**src/rtl/ifetch_ctrl32.sv**
```systemverilog
// ifetch_ctrl32: instruction-fetch and PC-update controller for the single-cycle MIPS32 core.
// Optional macro IFETCH_MISALIGN_TRAP_EN: misaligned jr targets trap to TRAP_PC and set misalign_err.
module ifetch_ctrl32 #(
  parameter logic [31:0] RESET_PC = 32'h0000_0000,
  parameter logic [31:0] TRAP_PC  = 32'h0000_0180,
  parameter int unsigned TIMEOUT  = 16
) (
  input  logic        clock,
  input  logic        reset_n,
  output logic        imem_req,
  output logic [31:0] imem_addr,
  input  logic        imem_ready,
  input  logic [31:0] imem_rdata,
  output logic [31:0] Instruction,
  output logic        instr_valid,
  output logic [31:0] PC_plus_4,
  input  logic        retire,
  input  logic [31:0] Add_Result,
  input  logic        Zero,
  input  logic [31:0] Read_data_1,
  input  logic        Branch,
  input  logic        nBranch,
  input  logic        Jmp,
  input  logic        Jal,
  input  logic        Jrn,
  output logic        fetch_timeout,
  output logic        misalign_err
);

  localparam int unsigned CW = $clog2(TIMEOUT + 1);

  localparam logic [1:0] ST_BOOT  = 2'd0;
  localparam logic [1:0] ST_FETCH = 2'd1;
  localparam logic [1:0] ST_EXEC  = 2'd2;

  logic [1:0]    state, state_nx;
  logic [CW-1:0] wait_cnt, wait_cnt_nx;
  logic          req_nx, valid_nx, timeout_nx, misalign_nx;
  logic [31:0]   pc_nx, pc_plus_4_nx, instr_nx;

  logic          taken;
  logic          trap;
  logic [31:0]   jump_target, branch_target, jr_target, next_pc;
  logic          unused_bits;

  assign taken         = (Branch & Zero) | (nBranch & ~Zero);
  assign jump_target   = {PC_plus_4[31:28], Instruction[25:0], 2'b00};
  assign branch_target = {Add_Result[29:0], 2'b00};

`ifdef IFETCH_MISALIGN_TRAP_EN
  assign jr_target   = Read_data_1;
  assign trap        = Jrn & (Read_data_1[1:0] != 2'b00);
  assign unused_bits = ^Add_Result[31:30];
`else
  assign jr_target   = {Read_data_1[31:2], 2'b00};
  assign trap        = 1'b0;
  assign unused_bits = ^{Add_Result[31:30], Read_data_1[1:0], TRAP_PC};
`endif

  // Next-PC priority: trap, jr, j/jal, taken branch, sequential.
  always_comb begin
    next_pc = imem_addr + 32'd4;
    if (trap)               next_pc = TRAP_PC;
    else if (Jrn)           next_pc = jr_target;
    else if (Jmp || Jal)    next_pc = jump_target;
    else if (taken)         next_pc = branch_target;
  end

  // Next-state and next-output logic.
  always_comb begin
    state_nx     = state;
    wait_cnt_nx  = wait_cnt;
    req_nx       = imem_req;
    valid_nx     = instr_valid;
    timeout_nx   = fetch_timeout;
    misalign_nx  = misalign_err;
    pc_nx        = imem_addr;
    pc_plus_4_nx = PC_plus_4;
    instr_nx     = Instruction;
    case (state)
      ST_BOOT: begin
        state_nx    = ST_FETCH;
        req_nx      = 1'b1;
        wait_cnt_nx = '0;
      end
      ST_FETCH: begin
        if (!imem_req) begin
          // One-cycle gap after a timeout; re-issue the same address.
          req_nx = 1'b1;
        end else if (imem_ready) begin
          instr_nx    = imem_rdata;
          valid_nx    = 1'b1;
          req_nx      = 1'b0;
          wait_cnt_nx = '0;
          state_nx    = ST_EXEC;
        end else if (wait_cnt == CW'(TIMEOUT - 1)) begin
          timeout_nx  = 1'b1;
          wait_cnt_nx = '0;
          req_nx      = 1'b0;
        end else begin
          wait_cnt_nx = wait_cnt + CW'(1);
        end
      end
      ST_EXEC: begin
        if (retire) begin
          pc_nx        = next_pc;
          pc_plus_4_nx = next_pc + 32'd4;
          valid_nx     = 1'b0;
          req_nx       = 1'b1;
          state_nx     = ST_FETCH;
          if (trap) misalign_nx = 1'b1;
        end
      end
      default: begin
        state_nx = ST_BOOT;
        req_nx   = 1'b0;
        valid_nx = 1'b0;
      end
    endcase
  end

  always_ff @(posedge clock or negedge reset_n) begin
    if (!reset_n) begin
      state         <= ST_BOOT;
      wait_cnt      <= '0;
      imem_req      <= 1'b0;
      imem_addr     <= RESET_PC;
      Instruction   <= 32'h0;
      instr_valid   <= 1'b0;
      PC_plus_4     <= RESET_PC + 32'd4;
      fetch_timeout <= 1'b0;
      misalign_err  <= 1'b0;
    end else begin
      state         <= state_nx;
      wait_cnt      <= wait_cnt_nx;
      imem_req      <= req_nx;
      imem_addr     <= pc_nx;
      Instruction   <= instr_nx;
      instr_valid   <= valid_nx;
      PC_plus_4     <= pc_plus_4_nx;
      fetch_timeout <= timeout_nx;
      misalign_err  <= misalign_nx;
    end
  end

endmodule

```
**config.mk**
```make
export PLATFORM = asap7
export DESIGN_NAME = ifetch_ctrl32
export DESIGN_NICKNAME = d
export VERILOG_FILES = /design/src/rtl/ifetch_ctrl32.sv
export SDC_FILE = /design/constraint.sdc
export NUM_CORES = 1
export LEC_CHECK = 0
export ABC_AREA = 1
export BUFFER_PORTS_ARGS = -buffer_cell BUFx2_ASAP7_75t_R
export CORE_UTILIZATION = 45
export CORNER = BC
export DETAILED_ROUTE_END_ITERATION = 10
export PLACE_DENSITY = 0.66
export SYNTH_ARGS = -nofsm -noshare
export SYNTH_HDL_FRONTEND = slang
export SYNTH_SLANG_ARGS = --single-unit
```
**constraint.sdc**
```tcl
# times in ps, capacitances in fF
create_clock -name clock -period 320 [get_ports clock]
set_input_delay 16 -clock clock [delete_from_list [all_inputs] [get_ports clock]]
set_output_delay 16 -clock clock [all_outputs]
set_load 1 [all_outputs]
```
==> metrics.md, run 1 <==
| Metric | Value |
|---|---|
| Final setup TNS | 0 ps |
| Type of the worst setup path | reg2reg |
| Seq cells post-synth | 102 |
| Achievable frequency | 3220 MHz |
| Global-route wire length before repair | 4380 µm |
| Min-Delay Endpoint | fetch_timeout |
| Routed WL | 2860 µm |
| Hold Path Depth | 5 |
| TritonRoute pass-1 iters | 4 |
| Die Height | 18.1 µm |
| Area contributors post-synth | DFFASRHQNx1, NOR2x1, AO21x1 |
| DRT M2 WL | 1110 µm |
| ANT cells | 0 |
| Commonest non-fill, non-tap cell in the layout | BUFx2 |
| Fraction of the cycle the final worst path needs | 97.2% |
| Combinational share of power | 57.2% |
| IO Count | 206 |
| Fin nets | 1,466 |
| Detail-routed via count per cell | 6.39 |
| Yosys Warn Count | 1 |
| Avg Inst Size Synth | 0.119 µm² |
| RR Endpoint | PC_plus_4[16] |
| DR iter-0 viols | 115 |
| Lkg Pwr | 72.8 nW |
| Unique masters post-synth | 40 |
| Die area | 328 µm² |
| P_int | 1.71 mW |
| Fin. Hold Viols | 0 |
| Min Tclk post-route | 311 ps |
| Sequential share of the synthesized area | 33.1% |
| Initial core utilization | 45.8% |
| Placeable core area | 255 µm² |
| Final Slew Violations | 0 |
| P&R area growth vs syn | 25.6% |
| Register-to-register setup slack | 9 ps |
| R2R cell count | 14 |
| Largest net degree at the start of global routing | 103 |
| Crit-path max FO | 8 |
| Die width | 18.1 µm |
| Number of routed nets with antenna violations | 0 |
| CTS tree | built |
| Sw Ratio | 42.4% |
| Setup-failing EPs final | 0 |
| Clock slew at the register clock pins of the worst setup and hold paths | 25 ps |
| WP data arrival | 347 ps |
| Status | finished, final reports clean |
| Critical Path RT | 356 ps |
| Average wire per cell in the routed design | 1.93 µm |
| Rows | 59 |
| M2 Use GR | 25.0% |
| Tightest Pin Transition | 241 ps |
| Clk buf depth | 2 |
| Yosys top cell by area | DFFASRHQNx1 |
| Gr usage total | 10.5% |
| Post-Syn Area | 117 µm² |
| Clock Tree Root | BUFx4 |
| DP HPWL | 2280 µm |
| Vias in the first global route | 8,619 |
| Worst-Skew Late Latency | 52 ps |
| Area share of the largest cell type after synthesis | 33.1% |
| Pwr per Cell Area | 20,200 nW/µm² |
| Count of clock tree sinks | 102 |
| GR Util M4 | 4.37% |
| Worst hold path startpoint | imem_ready |
| RSZ-0062 raised after global routing | yes |
| PortBufs | 196 |
| Fraction of layout cells with a size suffix above 1 | 31.7% |
| CP Capture Type | flop |
| Final core occ | 57.5% |
| Startpoint Class | flop |
| M3 wire length | 1300 µm |
| M4 WL | 341 µm |
| DR DRC count | 0 |
| GP Congestion | 0.585 |
| Vias | 9,469 |
| Reg power frac | 33.3% |
| Filler instances | 1,516 |
| M3 usage | 19.8% |
| Hold crit path type | in2reg |
| VDD IR max | 7.60 mV |
| Total gr overflow | 0 |
| Cells after Synth | 979 |
| Clock network fraction of total power | 9.5% |
| Num CTS Buffers | 9 |
| Worst r2r src | imem_addr[2] |
| Leading cell types in the layout, fill and taps excluded | BUFx2, INVx1, NOR2x1 |
| Async SR Flop Fraction | 100% |
| Max-cap viol count | 0 |
| Final Skew | 5.20 ps |
| Grt peak-use layer | M2 |
| Relative slew slack | 24.8% |
| CTS H-tree lvls | 3 |
| Post-synth top flop | DFFASRHQNx1 |
| Sw power | 1.26 mW |
[critical path, cell delays in order, from the launching register on]
cell and delay (ps):
DFFASRHQNx1 53, NOR2x2 16, NAND2x2 22, NOR2x2 26, XOR2x2 31, AOI21x1 7
INVx1 8, AOI21x1 15, NAND2x1 16, NOR2x1 16, NAND3x2 25, NOR2x2 21
NAND2x2 13, NAND2x1 9, OAI22x1 11
[synthesized netlist by cell type (7+ instances only)]
| master | count |
|---|---|
| AND2x2 | 20 |
| AND3x1 | 42 |
| AO21x1 | 111 |
| AOI21x1 | 52 |
| BUFx2 | 34 |
| DFFASRHQNx1 | 102 |
| INVx1 | 185 |
| NAND2x1 | 93 |
| NAND3x1 | 18 |
| NOR2x1 | 128 |
| NOR2x2 | 9 |
| NOR3x1 | 10 |
| OA21x2 | 20 |
| OAI21x1 | 70 |
| OR2x2 | 15 |
| XOR2x1 | 7 |
| XOR2x2 | 17 |
[metrics by stage]
stage               setup WS, ps  power, mW  instance area, µm²  instances  hold WS, ps
finish                      9.02       2.96                 147       1482         1.37
global route              -0.536       3.08                 147       1482         1.44
CTS                         5.45       2.94                 145       1469        0.282
detailed placement          4.45       2.64                 138       1379         38.3
global placement            9.15       2.63                 138       1379         38.2
floorplan                   13.6       2.19                 121       1084        -9.79
[power by group through the flow]
| stage | Clock [mW] | Combinational [mW] | Sequential, mW |
|---|---|---|---|
| after global placement | 0 | 1.62 | 1.01 |
| after detailed placement | 0 | 1.63 | 1.01 |
| final | 0.281 | 1.70 | 0.987 |
| after floorplan | 0 | 1.20 | 0.988 |
| after global routing | 0.296 | 1.78 | 1.00 |
| after CTS | 0.284 | 1.66 | 0.995 |
[sequential cells by signal, summed over array words and instances, names as in the netlist]
| signal | cells |
|---|---|
| imem_addr | 30 |
| state | 2 |
| PC_plus_4 | 30 |
| fetch_timeout | 1 |
| wait_cnt | 5 |
| instr_valid | 1 |
| Instruction | 32 |
| imem_req | 1 |
[layout make-up]
type	instances	area (µm²)	area share, %
clock buffer	11	1.33	0.904
multi-input combinational	640	66.1	45.0
tap	118	3.44	2.34
tie	107	4.68	3.19
sequential	102	38.7	26.3
clock inverter	4	0.554	0.377
inverter	189	8.34	5.68
timing repair buffer	311	23.7	16.1
[worst max-delay path by stage]
stage                  from             to  cells after the start
3_3_place_gp   imem_addr[4]  PC_plus_4[16]                     14
4_1_cts        imem_addr[5]  PC_plus_4[16]                     14
3_5_place_dp   imem_addr[4]  PC_plus_4[16]                     14
5_1_grt        imem_addr[2]  PC_plus_4[24]                     15
2_1_floorplan  imem_addr[3]  PC_plus_4[21]                     12
6_report       imem_addr[2]  PC_plus_4[16]                     14
[timing repair]
action | 4_1_cts | 5_1_grt
hold buffers | 73 | 1
endpoints found under the hold margin | 93 | 1
gates resized for setup | 0 | 4
cloned | 0 | 0
setup buffers | 2 | 12
setup endpoints to repair | 2 | 15
pin swaps | 1 | 10
[cells by family (layout without fill, tap and decap cells)]
| family | Yosys count | in the layout | synth area share, % |
|---|---|---|---|
| simple gates | 349 | 349 | 29.1 |
| compound gates | 266 | 266 | 23.8 |
| buf+inv | 235 | 515 | 10.4 |
| flops | 102 | 102 | 33.1 |
| xor+xnor | 25 | 25 | 3.52 |
| other cells | 2 | 107 | 0.0748 |
[routing by layer]
layer	vias to the layer above	share of wire (%)
M3	579	46
M2	5054	39
M5	0	3.8
M4	131	12
M1	3705	-
M6	0	0
M7	-	0
(Power assumes the default switching activity.)
==> run 2, diff against run 1 <==
- ABC_CLOCK_PERIOD_IN_PS: not set -> 320
- CORE_ASPECT_RATIO: not set -> 0.5
==> metrics.md, run 2 (synthesis results as in run 1) <==
| Metric | Value |
|---|---|
| Status | finished, final reports clean |
| Pwr per Cell Area | 21,100 nW/µm² (+4.6%) |
| Critical Path RT | 350 ps (-6 ps) |
| Final Slew Violations | 0 (unchanged) |
| Relative slew slack | 49.0% (+24 points) |
| VDD IR max | 5.93 mV (-22%) |
| Worst-Skew Late Latency | 45 ps (-6 ps) |
| Die width | 24.8 µm (+37%) |
| Max-cap viol count | 0 (unchanged) |
| TritonRoute pass-1 iters | 3 (-1) |
| Top flop regs | Instruction: 32 flops, PC_plus_4: 30 flops, imem_addr: 30 flops |
| Clock Tree Root | BUFx8 |
| Die area | 332 µm² (+1.2%) |
| RSZ-0062 raised after global routing | yes |
| Clk buf depth | 2 (unchanged) |
| GP Congestion | 0.595 (+1.7%) |
| Lkg Pwr | 72.6 nW (-0.25%) |
| Vias | 9,546 (+0.81%) |
| Startpoint Class | flop |
| Fin. Hold Viols | 0 (unchanged) |
| Setup-failing EPs final | 0 (unchanged) |
| Largest net degree at the start of global routing | 43 (-58%) |
| Fin nets | 1,436 (-2.0%) |
| CTS tree | built |
| WP data arrival | 341 ps (-6 ps) |
| Critical path, cell by cell | NOR2x1 -> NAND2x2 -> NOR2x2 -> NAND2x2 -> OAI21x1 -> NAND2x1 -> AOI21x1 -> OAI21x1 -> NOR2x1 -> NAND2x1 -> NOR2x1 -> NAND3x1 -> XOR2x1 -> OAI21x1 |
| Tightest Pin Transition | 163 ps (-77.4 ps) |
| Average wire per cell in the routed design | 2.16 µm (+12%) |
| Detail-routed via count per cell | 6.74 (+5.5%) |
| Setup WS pre-CTS | 7.63 ps (+3.18 ps) |
| Largest Register | Instruction |
| Fraction of layout cells with a size suffix above 1 | 30.4% (-1.4 points) |
| Sw Ratio | 42.0% (-0.41 points) |
| Vias in the first global route | 8,861 (+2.8%) |
| Total Power | 3.05 mW (+2.9%) |
| Number of routed nets with antenna violations | 0 (unchanged) |
| Num CTS Buffers | 9 (unchanged) |
| Final Skew | 3.50 ps (-1.70 ps) |
| Type of the worst setup path | reg2reg |
| IO Count | 206 (unchanged) |
| Rows | 41 (-31%) |
| PortBufs | 196 (unchanged) |
| DR DRC count | 0 (unchanged) |
| CP Capture Type | flop |
| Worst stage delay on the critical path | 50 ps (-4 ps) |
| Filler instances | 1,465 (-3.4%) |
| Global-route wire length before repair | 4650 µm (+6.0%) |
| Combinational share of power | 55.8% (-1.4 points) |
| Initial core utilization | 46.4% (+0.69 points) |
| Die Height | 13.4 µm (-26%) |
| Commonest non-fill, non-tap cell in the layout | BUFx2 |
| DR iter-0 viols | 171 (+49%) |
| Total gr overflow | 0 (unchanged) |
| CTS H-tree lvls | 3 (unchanged) |
| Worst path slowest cell | DFFASRHQNx1 |
| Routed WL | 3060 µm (+6.8%) |
| Min Tclk post-route | 311 ps (+0.260 ps) |
| Worst hold slack | 2.81 ps (+1.44 ps) |
| Sw power | 1.28 mW (+1.9%) |
| Reg power frac | 32.6% (-0.7 points) |
| Fraction of the cycle the final worst path needs | 97.3% (about the same) |
| Gr usage total | 11.3% (+0.73 points) |
| Clock network fraction of total power | 11.6% (+2.1 points) |
| P&R area growth vs syn | 23.5% |
| Worst setup margin | 8.76 ps (-0.260 ps) |
| Hold crit path type | in2async |
| Count of clock tree sinks | 102 (unchanged) |
| Crit-path max FO | 8 (unchanged) |
| Clock slew at the register clock pins of the worst setup and hold paths | 15 ps (-10 ps) |
| Leading cell types in the layout, fill and taps excluded | BUFx2, INVx1, NOR2x1 |
| P_int | 1.77 mW (+3.6%) |
| DP HPWL | 2510 µm (+9.8%) |
| ANT cells | 0 (unchanged) |
| Achievable frequency | 3210 MHz (about the same) |
| Placeable core area | 252 µm² (-1.5%) |
| Max reg flops | 32 (unchanged) |
==> run 2: cell types whose count changed in the layout (fill, tap and decap cells not counted), moves of 6 or more <==
cell   previous run  this run
BUFx8             1         9
BUFx3            34        40
BUFx2           270       233
BUFx4             9         0
==> run 2: per-stage QoR <==
step                      instance area [µm²]  utilization, %  std cells  TNS (ps)
after floorplan                           121               -       1084         0
after global placement                    137            54.5       1345         0
after detailed placement                  137            54.5       1345         0
after CTS                                 142            56.6       1397         0
after global routing                      144            57.4       1416     -1.94
final                                     144            57.4       1416         0
==> run 2: per-layer routing <==
metal / share of wire [%] / global-route usage [%] / routed length, µm
M2: 39 / 27.3 / 1180
M3: 44 / 20.1 / 1340
M4: 12 / 4.19 / 361
M5: 5.6 / 3.96 / 171
M6: 0 / 0 / 0
M7: 0 / 0 / 0
==> run 2: repair_timing <==
item | 4_1_cts | 5_1_grt
setup buffers | 0 | 19
endpoints found under the setup margin | 0 | 15
hold buffers | 37 | 0
hold endpoints to repair | 62 | 0
resized for setup | 0 | 6
==> run 2: final timing paths <==
check | from | to | slack (ps) | cells after the start
worst max-delay path | imem_addr[4] | PC_plus_4[31] | 9 | 14
worst min-delay path | reset_n | Instruction[19] | 3 | 4
worst max register to register | imem_addr[4] | PC_plus_4[31] | 9 | 14
worst min register to register | fetch_timeout | fetch_timeout | 38 | 1
max in group asynchronous | reset_n | PC_plus_4[8] | 258 | 5
min in group clock | Read_data_1[3] | imem_addr[3] | 3 | 4
==> run 2: cell type report <==
type / count / area, µm² / area share (%)
flip-flops and latches: 102 / 38.7 / 26.8
well taps: 82 / 2.39 / 1.66
inverters: 189 / 8.35 / 5.79
clock inverters: 4 / 0.350 / 0.242
repair buffers: 281 / 21.7 / 15.0
tie cells: 107 / 4.68 / 3.24
multi-input cells: 640 / 66.3 / 45.9
clock buffers: 11 / 2.04 / 1.41
==> run 2: critical path, delay by kind of cell (launching register included) <==
kind	cells	cell delay (ps)
compound gates	4	53
xor+xnor	1	11
flops	1	50
simple gates	9	176
==> run 2: power groups by stage <==
stage | registers [mW] | logic [mW] | clock network [mW]
after floorplan | 0.988 | 1.20 | 0
after CTS | 1.00 | 1.66 | 0.358
after global routing | 1.01 | 1.79 | 0.372
after detailed placement | 1.01 | 1.65 | 0
after global placement | 1.01 | 1.64 | 0
final | 0.995 | 1.70 | 0.353
==> run 3, diff against run 2 <==
- CELL_PAD_IN_SITES_DETAIL_PLACEMENT: not set -> 0
- CELL_PAD_IN_SITES_GLOBAL_PLACEMENT: not set -> 1
- CORE_UTILIZATION: 45 -> 43
- PLACE_DENSITY: 0.66 -> 0.8
- SKIP_LAST_GASP: not set -> 1
==> metrics.md, run 3 (synthesis results as in run 1) <==
| Metric | Value |
|---|---|
| VDD IR max | 6.47 mV (+9.2%) |
| Num CTS Buffers | 9 (unchanged) |
| Routed WL | 3130 µm (+2.4%) |
| Initial core utilization | 44.3% (-2.2 points) |
| P&R area growth vs syn | 23.9% |
| Vias in the first global route | 8,943 (+0.93%) |
| Worst setup margin | 7.13 ps (-1.64 ps) |
| Tightest Pin Transition | 172 ps (+8.81 ps) |
| IO Count | 206 (unchanged) |
| Count of clock tree sinks | 102 (unchanged) |
| Placed cell area | 137 µm² (+0.11%) |
| Setup WS pre-CTS | 8.00 ps (+0.370 ps) |
| CTS tree | built |
| Clock Tree Root | BUFx8 |
| Combinational share of power | 56.2% (+0.4 points) |
| Sw power | 1.30 mW (+1.1%) |
| Average wire per cell in the routed design | 2.20 µm (+2.1%) |
| DR DRC count | 0 (unchanged) |
| Clock slew at the register clock pins of the worst setup and hold paths | 18 ps (+3 ps) |
| Cells after DPL | 1,348 (+0.22%) |
| Fraction of layout cells with a size suffix above 1 | 30.5% (+0.18 points) |
| Final Instance Count excl. Fillers | 1,420 (+0.28%) |
| Hold Path Depth | 4 |
| Achievable frequency | 3200 MHz (-0.52%) |
| Final instance area | 145 µm² (+0.29%) |
| Sw Ratio | 42.4% (+0.37 points) |
| Startpoint Class | flop |
| Total gr overflow | 0 (unchanged) |
| Placeable core area | 264 µm² (+4.9%) |
| Vias | 9,745 (+2.1%) |
| Gr usage total | 11.0% (-0.22 points) |
| Pwr per Cell Area | 21,100 nW/µm² (about the same) |
| DR iter-0 viols | 209 (+22%) |
| Reg power frac | 32.7% (about the same) |
| Rows | 42 (+2.4%) |
| Final Skew | 4.31 ps (+0.803 ps) |
| Crit-path max FO | 4 (-4) |
| Leading cell types in the layout, fill and taps excluded | BUFx2, INVx1, NOR2x1 |
| Detail-routed via count per cell | 6.86 (+1.8%) |
| Clock network fraction of total power | 11.1% (-0.5 points) |
| Die area | 346 µm² (+4.1%) |
| Min Tclk post-route | 313 ps (+1.64 ps) |
| Lkg Pwr | 72.7 nW (about the same) |
| PortBufs | 196 (unchanged) |
| Setup-failing EPs final | 0 (unchanged) |
| Max reg flops | 32 (unchanged) |
| Filler instances | 1,483 (+1.2%) |
| Fraction of the cycle the final worst path needs | 97.8% (+0.51 points) |
| P_int | 1.76 mW (-0.38%) |
| RSZ-0062 raised after global routing | yes |
| Number of routed nets with antenna violations | 0 (unchanged) |
| Fin. Hold Viols | 0 (unchanged) |
| Fin nets | 1,438 (+0.14%) |
| Die width | 25.3 µm (+2.1%) |
| Die Height | 13.7 µm (+2.0%) |
| Top flop regs | Instruction: 32 flops, PC_plus_4: 30 flops, imem_addr: 30 flops |
| Largest Register | Instruction |
| CTS H-tree lvls | 3 (unchanged) |
| TritonRoute pass-1 iters | 4 (+1) |
| WP data arrival | 343 ps (+2 ps) |
| Critical Path RT | 350 ps (about the same) |
| Type of the worst setup path | reg2reg |
| Final setup TNS | 0 ps (unchanged) |
| Max-cap viol count | 0 (unchanged) |
| Final Slew Violations | 0 (unchanged) |
| DP HPWL | 2560 µm (+2.0%) |
| Hold crit path type | in2reg |
| Commonest non-fill, non-tap cell in the layout | BUFx2 |
| Largest net degree at the start of global routing | 43 (unchanged) |
| Final core occ | 54.9% (-2.5 points) |
| CP Capture Type | flop |
| Worst-Skew Late Latency | 45 ps (about the same) |
| Relative slew slack | 46.2% (-2.8 points) |
| Global-route wire length before repair | 4680 µm (+0.82%) |
| Clk buf depth | 2 (unchanged) |
| ANT cells | 0 (unchanged) |
| R2R cell count | 14 (unchanged) |
| GP Congestion | 0.610 (+2.5%) |
| Status | finished, final reports clean |
[run 3: cell types whose count changed in the layout (fill, tap and decap cells not counted)]
cell	previous run	this run
BUFx12	2	1
NAND2x2	9	10
BUFx2	233	231
CKINVDCx5p33	0	1
INVx4	2	1
NAND2x1	90	89
INVx5	1	2
BUFx3	40	44
[run 3: final timing paths]
check / start / to / slack (ps)
worst max-delay path: imem_addr[10] / PC_plus_4[28] / 7
worst min-delay path: imem_rdata[16] / Instruction[16] / 3
worst max register to register: imem_addr[10] / PC_plus_4[28] / 7
worst min register to register: fetch_timeout / fetch_timeout / 38
max in group asynchronous: reset_n / PC_plus_4[28] / 211
min in group asynchronous: reset_n / fetch_timeout / 11
[run 3: area by class of cell]
cell class | count | area [µm²] | share of cell area, %
Sequential cell | 102 | 38.7 | 26.7
Clock inverter | 5 | 0.685 | 0.473
Tie cell | 107 | 4.68 | 3.23
Inverter | 189 | 8.35 | 5.77
Tap cell | 84 | 2.45 | 1.69
Clock buffer | 10 | 1.81 | 1.25
Multi-Input combinational cell | 640 | 66.3 | 45.8
Timing Repair Buffer | 283 | 21.9 | 15.1
[run 3: power by group through the flow]
stage	sequential [mW]	combinational (mW)	clock [mW]
finish	0.999	1.72	0.341
global route	1.01	1.81	0.358
CTS	1.00	1.67	0.344
detailed placement	1.01	1.66	0
global placement	1.01	1.65	0
floorplan	0.988	1.20	0
[run 3: per-layer routing]
| layer | vias up | wire [µm] | global-route usage [%] |
|---|---|---|---|
| M7 | - | 0 | 0 |
| M6 | 0 | 0 | 0 |
| M5 | 0 | 179 | 3.72 |
| M4 | 169 | 298 | 3.07 |
| M3 | 615 | 1410 | 20.4 |
| M2 | 5310 | 1240 | 27.0 |
| M1 | 3651 | - | - |
[run 3: metrics by stage]
step                power [mW]  hold WS, ps
CTS                       3.02        0.807
detailed placement        2.67         37.7
finish                    3.06         2.63
floorplan                 2.19        -9.79
global placement          2.65         37.2
global route              3.17         1.13
[run 3: timing repair]
item	CTS	global route
gates resized for setup	0	7
setup buffers	0	22
endpoints found under the hold margin	44	1
setup endpoints to repair	0	16
hold buffers	34	1
[run 3: critical path: stages, from the launching register on]
cell and delay (ps):
DFFASRHQNx1 54, NOR2x2 15, NAND2x1 19, NOR2x1 22, NAND2x1 20, XOR2x1 21, AOI21x1 9, OAI21x1 23
NOR2x1 22, NAND2x2 19, INVx1 11, AND2x2 17, AND2x2 16, AO21x1 18, NAND3x1 9
